[src/rtl/mirror_display_pkg.sv]
// Shared types and constants for the mirror display channel sequencer.
package mirror_display_pkg;

  typedef enum logic [1:0] {
    StManual,
    StScroll,
    StFrozen
  } seq_state_e;

  localparam int unsigned CH_TEMP        = 0;
  localparam int unsigned CH_AVG_MPG     = 1;
  localparam int unsigned CH_INST_MPG    = 2;
  localparam int unsigned CH_MILES       = 3;
  localparam int unsigned DATA_W_DEFAULT = 8;

  // Next channel index with wrap from num_ch-1 back to 0.
  function automatic int unsigned next_ch(input int unsigned ch, input int unsigned num_ch);
    return (ch + 1 >= num_ch) ? 0 : ch + 1;
  endfunction

endpackage

[src/rtl/mirror_dwell_timer.sv]
// Dwell counter for auto-scroll: counts 0..DWELL_CYCLES-1 and flags the terminal count.
module mirror_dwell_timer #(
  parameter int unsigned DWELL_CYCLES = 50_000_000
) (
  input  logic clk_i,
  input  logic rst_i,
  input  logic freeze_i,
  input  logic run_i,
  input  logic restart_i,
  output logic tc_o
);

  localparam int unsigned CntW = (DWELL_CYCLES > 1) ? $clog2(DWELL_CYCLES) : 1;
  localparam logic [CntW-1:0] CntLast = CntW'(DWELL_CYCLES - 1);

  logic [CntW-1:0] cnt_q, cnt_d;

  assign tc_o = run_i && !freeze_i && (cnt_q == CntLast);

  always_comb begin
    cnt_d = cnt_q;
    if (freeze_i) begin
      cnt_d = cnt_q;
    end else if (restart_i) begin
      cnt_d = '0;
    end else if (run_i) begin
      cnt_d = (cnt_q == CntLast) ? '0 : cnt_q + 1'b1;
    end
  end

  always_ff @(posedge clk_i) begin
    if (rst_i) begin
      cnt_q <= '0;
    end else begin
      cnt_q <= cnt_d;
    end
  end

endmodule

[src/rtl/mirror_display_sequencer.sv]
// Mirror display channel sequencer: manual select, timed auto-scroll, freeze, change strobe.
// Optional low-reading alarm override enabled by defining MIRROR_ALARM_EN.
module mirror_display_sequencer
  import mirror_display_pkg::*;
#(
  parameter int unsigned NUM_CH       = 4,
  parameter int unsigned DATA_W       = DATA_W_DEFAULT,
  parameter int unsigned DWELL_CYCLES = 50_000_000,
`ifdef MIRROR_ALARM_EN
  parameter int unsigned ALARM_CH     = CH_MILES,
`endif
  localparam int unsigned SEL_W       = $clog2(NUM_CH)
) (
  input  logic                     clk,
  input  logic                     rst,
  input  logic [NUM_CH*DATA_W-1:0] sensor_data,
  input  logic                     mode,
  input  logic [SEL_W-1:0]         sel,
  input  logic                     next_btn,
  input  logic                     hold,
`ifdef MIRROR_ALARM_EN
  input  logic [DATA_W-1:0]        alarm_thresh,
  output logic                     alarm,
`endif
  output logic [DATA_W-1:0]        display,
  output logic [SEL_W-1:0]         display_ch,
  output logic                     display_upd
);

  logic [DATA_W-1:0] ch_data [NUM_CH];

  for (genvar k = 0; k < NUM_CH; k++) begin : g_unpack
    assign ch_data[k] = sensor_data[k*DATA_W +: DATA_W];
  end

  seq_state_e        state_q, state_d;
  logic [SEL_W-1:0]  cur_ch_q, cur_ch_d;
  logic [DATA_W-1:0] display_q, display_d;
  logic [SEL_W-1:0]  display_ch_q, display_ch_d;
  logic              display_upd_q, display_upd_d;
  logic [SEL_W-1:0]  sel_clamped;
  logic              timer_run, timer_restart, dwell_tc;

`ifdef MIRROR_ALARM_EN
  logic alarm_q, alarm_d;
  assign alarm_d = (ch_data[ALARM_CH] < alarm_thresh);
  assign alarm   = alarm_q;
`endif

  assign sel_clamped = (int'(sel) >= NUM_CH) ? SEL_W'(NUM_CH - 1) : sel;

  mirror_dwell_timer #(
    .DWELL_CYCLES(DWELL_CYCLES)
  ) u_dwell_timer (
    .clk_i    (clk),
    .rst_i    (rst),
    .freeze_i (hold),
    .run_i    (timer_run),
    .restart_i(timer_restart),
    .tc_o     (dwell_tc)
  );

  always_comb begin
    state_d       = state_q;
    cur_ch_d      = cur_ch_q;
    display_d     = display_q;
    display_ch_d  = display_ch_q;
    timer_run     = 1'b0;
    timer_restart = 1'b0;
    if (hold) begin
      state_d = StFrozen;
    end else begin
      state_d = mode ? StScroll : StManual;
`ifdef MIRROR_ALARM_EN
      if (alarm_q) begin
        cur_ch_d      = SEL_W'(ALARM_CH);
        timer_restart = 1'b1;
      end else
`endif
      if (mode) begin
        // A fresh dwell always starts when leaving manual; resuming from freeze keeps the count.
        timer_run     = 1'b1;
        timer_restart = next_btn || (state_q == StManual);
        if (next_btn || dwell_tc) begin
          cur_ch_d = SEL_W'(next_ch(int'(cur_ch_q), NUM_CH));
        end
      end else begin
        cur_ch_d      = sel_clamped;
        timer_restart = 1'b1;
      end
      display_d    = ch_data[cur_ch_q];
      display_ch_d = cur_ch_q;
    end
    display_upd_d = !hold && ({display_d, display_ch_d} != {display_q, display_ch_q});
  end

  always_ff @(posedge clk) begin
    if (rst) begin
      state_q       <= StManual;
      cur_ch_q      <= '0;
      display_q     <= '0;
      display_ch_q  <= '0;
      display_upd_q <= 1'b0;
`ifdef MIRROR_ALARM_EN
      alarm_q       <= 1'b0;
`endif
    end else begin
      state_q       <= state_d;
      cur_ch_q      <= cur_ch_d;
      display_q     <= display_d;
      display_ch_q  <= display_ch_d;
      display_upd_q <= display_upd_d;
`ifdef MIRROR_ALARM_EN
      alarm_q       <= alarm_d;
`endif
    end
  end

  assign display     = display_q;
  assign display_ch  = display_ch_q;
  assign display_upd = display_upd_q;

endmodule

[config.mk]
export PLATFORM = asap7
export DESIGN_NAME = mirror_display_sequencer
export DESIGN_NICKNAME = d
export VERILOG_FILES = /design/src/rtl/mirror_display_pkg.sv /design/src/rtl/mirror_dwell_timer.sv /design/src/rtl/mirror_display_sequencer.sv
export SDC_FILE = /design/constraint.sdc
export NUM_CORES = 1
export LEC_CHECK = 0
export BUFFER_PORTS_ARGS = -buffer_cell BUFx4_ASAP7_75t_R
export CAP_MARGIN = 20
export CORE_MARGIN = 1.5
export CORE_UTILIZATION = 50
export CORNER = BC
export DETAILED_ROUTE_END_ITERATION = 6
export PLACE_DENSITY = 0.73
export SLEW_MARGIN = 5
export SYNTH_ARGS = -nofsm -noshare
export SYNTH_HDL_FRONTEND = slang
export SYNTH_HIERARCHICAL = 1
export SYNTH_MINIMUM_KEEP_SIZE = 0
export SYNTH_SLANG_ARGS = --single-unit
export TNS_END_PERCENT = 30
[constraint.sdc]
# times in ps, capacitances in fF
create_clock -name clk -period 325 [get_ports clk]
set_input_delay 16.25 -clock clk [delete_from_list [all_inputs] [get_ports clk]]
set_output_delay 16.25 -clock clk [all_outputs]
set_load 2 [all_outputs]
==> metrics.txt <==
status=completed; reg2reg path depth=5; vias=2,664; layout cell share with drive strength beyond 1=0.423; DIE AREA=137 µm²; worst hold path class=in -> reg; Initial Utilization=0.522; Syn Area/Cell=0.123 µm²; # rows=31; number of global-route vias before repair=2,498; first-pass GRT wire length=1150 µm; Max IR drop VDD=2470 µV; CP arrival=263 ps; Clock Latency Late Sink=40 ps; Synthesized Nets=346; Fillers=409; WL final=705 µm; CP Capture Type=register; Total Neg Setup Slack=0 ps; unrepaired setup endpoints after global routing=no; final worst path period share=0.709; area grow syn2layout=16.4%; core area=72.3 µm²; TritonCTS clock tree=built; Req. time, crit path=357 ps; R2R Setup Slk=95 ps; Worst Path Max Fanout=7; Post-Syn Area=37.7 µm²; Die W=11.7 µm; terminus of the critical flop-to-flop path=u_dwell_timer/cnt_q[23]; WL per Instance=1.70 µm; endpoints failing hold=0; Lkg Pwr=27.8 nW; CP most frequent cell=OR5x1; Synth warnings=33; # IOs=50; Iteration-0 DRC Markers=74; PwrDens=9190 nW/µm²; Least-Margin Pin Slew=75.9 ps; fin crit period=230 ps; post-synthesis register bit count=41; GPL Wtd Cong=0.548; CTS Buf Count=5; fin nets=390; Port Buf Inserts=49; Startpoint Class=register; max cap viols=0; ANT cells=0; max-slew violation count=0; largest net degree at the start of global routing=32; Crit Path Category=reg -> reg; Setup Skew=4.38 ps; HP Start=rst; Congestion Overflow GR=0; hpwl dp=560 µm; Worst Hold Path Cells=3; clock root cell=BUFx2; Post-synth ARST share=0; # clock sinks=41; Max stage delay on crit path=58 ps; Slew HR=0.763; Final Total Pwr=0.000403 W; R2R Path Start=u_dwell_timer/cnt_q[10]; slowest stage cell, crit path=DFFHQNx1; post-synthesis sequential area ratio=0.317; total global-route track usage=0.0644; Clk pin slew, worst setup/hold paths=29 ps; Post-CTS Setup Bufs=0; Synth Flop Type=DFFHQNx1; H-tree depth=2; DR vias/cell=6.43; Cell variety after synth=28; Hold Crit Endpoint=u_dwell_timer/cnt_q[0]; fmax=4340 MHz; Synth Instances=307; worst path cell trace=OR4x1 -> OR5x1 -> OR5x1 -> XOR2x2 -> AND2x4; final setup vio count=0; Residual DRC=0; die height=11.7 µm; clock tree buffer depth=2; Pre-antenna DRT Iters=2; remaining antenna violation count=0
Yosys cell counts, drive strengths merged (11+ instances only):
master	n	area share
BUF	16	0.042
OA211	13	0.040
INV	35	0.041
NAND2	20	0.046
XNOR2	11	0.048
XOR2	13	0.055
AND2	30	0.073
DFFHQN	41	0.32
OR4	18	0.049
AO21	15	0.035
AND3	11	0.026
NOR2	17	0.039
OR3	17	0.039
cells in the final DEF, fill, tap and decap left out:
cell,Yosys,layout
XNOR2x2,9,9
BUFx2,11,8
BUFx4f,0,1
NOR2x1,17,17
DFFHQNx1,41,41
NAND2x1,20,20
XOR2x2,13,13
OA22x2,1,1
NOR3x1,2,2
INVx3,1,2
AND3x1,11,11
OR5x1,6,6
AND2x4,2,2
OR3x1,17,17
OAI21x1,10,10
BUFx3,3,2
INVx1,34,34
OR2x2,10,10
AO21x1,14,14
OA211x2,13,13
OA31x2,1,1
XNOR2x1,2,2
AO21x2,1,1
AOI21x1,10,10
AND5x1,1,1
AND2x2,28,28
OR4x1,18,18
OA21x2,9,9
BUFx4,0,49
registers in the layout, indices dropped and copies added, names as in the netlist:
name and flops:
u_dwell_timer/cnt_q 26, display 8, cur_ch_q 2, display_ch 2
state_q 2, display_upd 1
power by group:
group	switching, W	leakage (nW)	total, W	internal (W)
Clock	0.0000637	0.397	0.0000975	0.0000339
Sequential	0.00000343	6.72	0.000199	0.000195
Combinational	0.0000463	20.7	0.000107	0.0000608
Total	0.000113	27.8	0.000403	0.000290
final cells by class:
type                       count  area, µm²  area share
tap                           62       1.81      0.0412
clock inverter                 1     0.0729     0.00166
multi-input combinational    215       22.6       0.515
sequential                    41       12.0       0.272
inverter                      35       1.56      0.0355
clock buffer                   7      0.554      0.0126
timing repair buffer          53       5.32       0.121
worst max-delay path by stage:
stage                                          to               startpoint  slack, ps
after floorplan           u_dwell_timer/cnt_q[13]                     hold        105
final                     u_dwell_timer/cnt_q[23]  u_dwell_timer/cnt_q[10]         95
after CTS                 u_dwell_timer/cnt_q[23]  u_dwell_timer/cnt_q[10]         98
after detailed placement  u_dwell_timer/cnt_q[19]                     mode         77
after global placement    u_dwell_timer/cnt_q[19]                     hold         80
after global routing                  cur_ch_q[1]  u_dwell_timer/cnt_q[12]         92
worst max-delay path, delay by kind of cell (launching register included):
kind / cells / cell delay (ps)
simple gates: 4 / 136
flops: 1 / 58
xor+xnor: 1 / 26
per-stage QoR:
step / area [µm²] / util / worst slack, ps / hold slack [ps] / std cells
4_1_cts: 43.9 / 0.607 / 97.8 / 3.38 / 414
5_1_grt: 43.9 / 0.607 / 92.1 / 3.12 / 414
3_3_place_gp: 43.1 / 0.596 / 79.9 / 36.6 / 404
3_5_place_dp: 43.1 / 0.596 / 77.2 / 36.1 / 404
6_report: 43.9 / 0.607 / 94.7 / 3.23 / 414
2_1_floorplan: 37.7 / - / 105 / 11.0 / 307
routing by layer:
metal / track usage / vias to the layer above / part of all wire / wire, µm
M1: - / 1116 / - / -
M2: 0.154 / 1406 / 0.43 / 304
M3: 0.110 / 103 / 0.44 / 308
M4: 0.0247 / 39 / 0.067 / 47
M5: 0.0285 / 0 / 0.065 / 46
M6: 0 / 0 / 0 / 0
M7: 0 / - / 0 / 0
logic make-up after synthesis:
kind of cell	Yosys count	synth area share
AO/OA/AOI/OAI	59	0.171
XOR/XNOR	24	0.103
AND/OR/NAND/NOR	132	0.325
buffers and inverters	51	0.0835
flip-flops	41	0.317
timing repair:
| action | CTS | global route |
|---|---|---|
| endpoints found under the hold margin | 7 | 0 |
| hold buffers | 2 | 0 |
| resized for setup | 0 | 0 |
(Power assumes the default switching activity.)
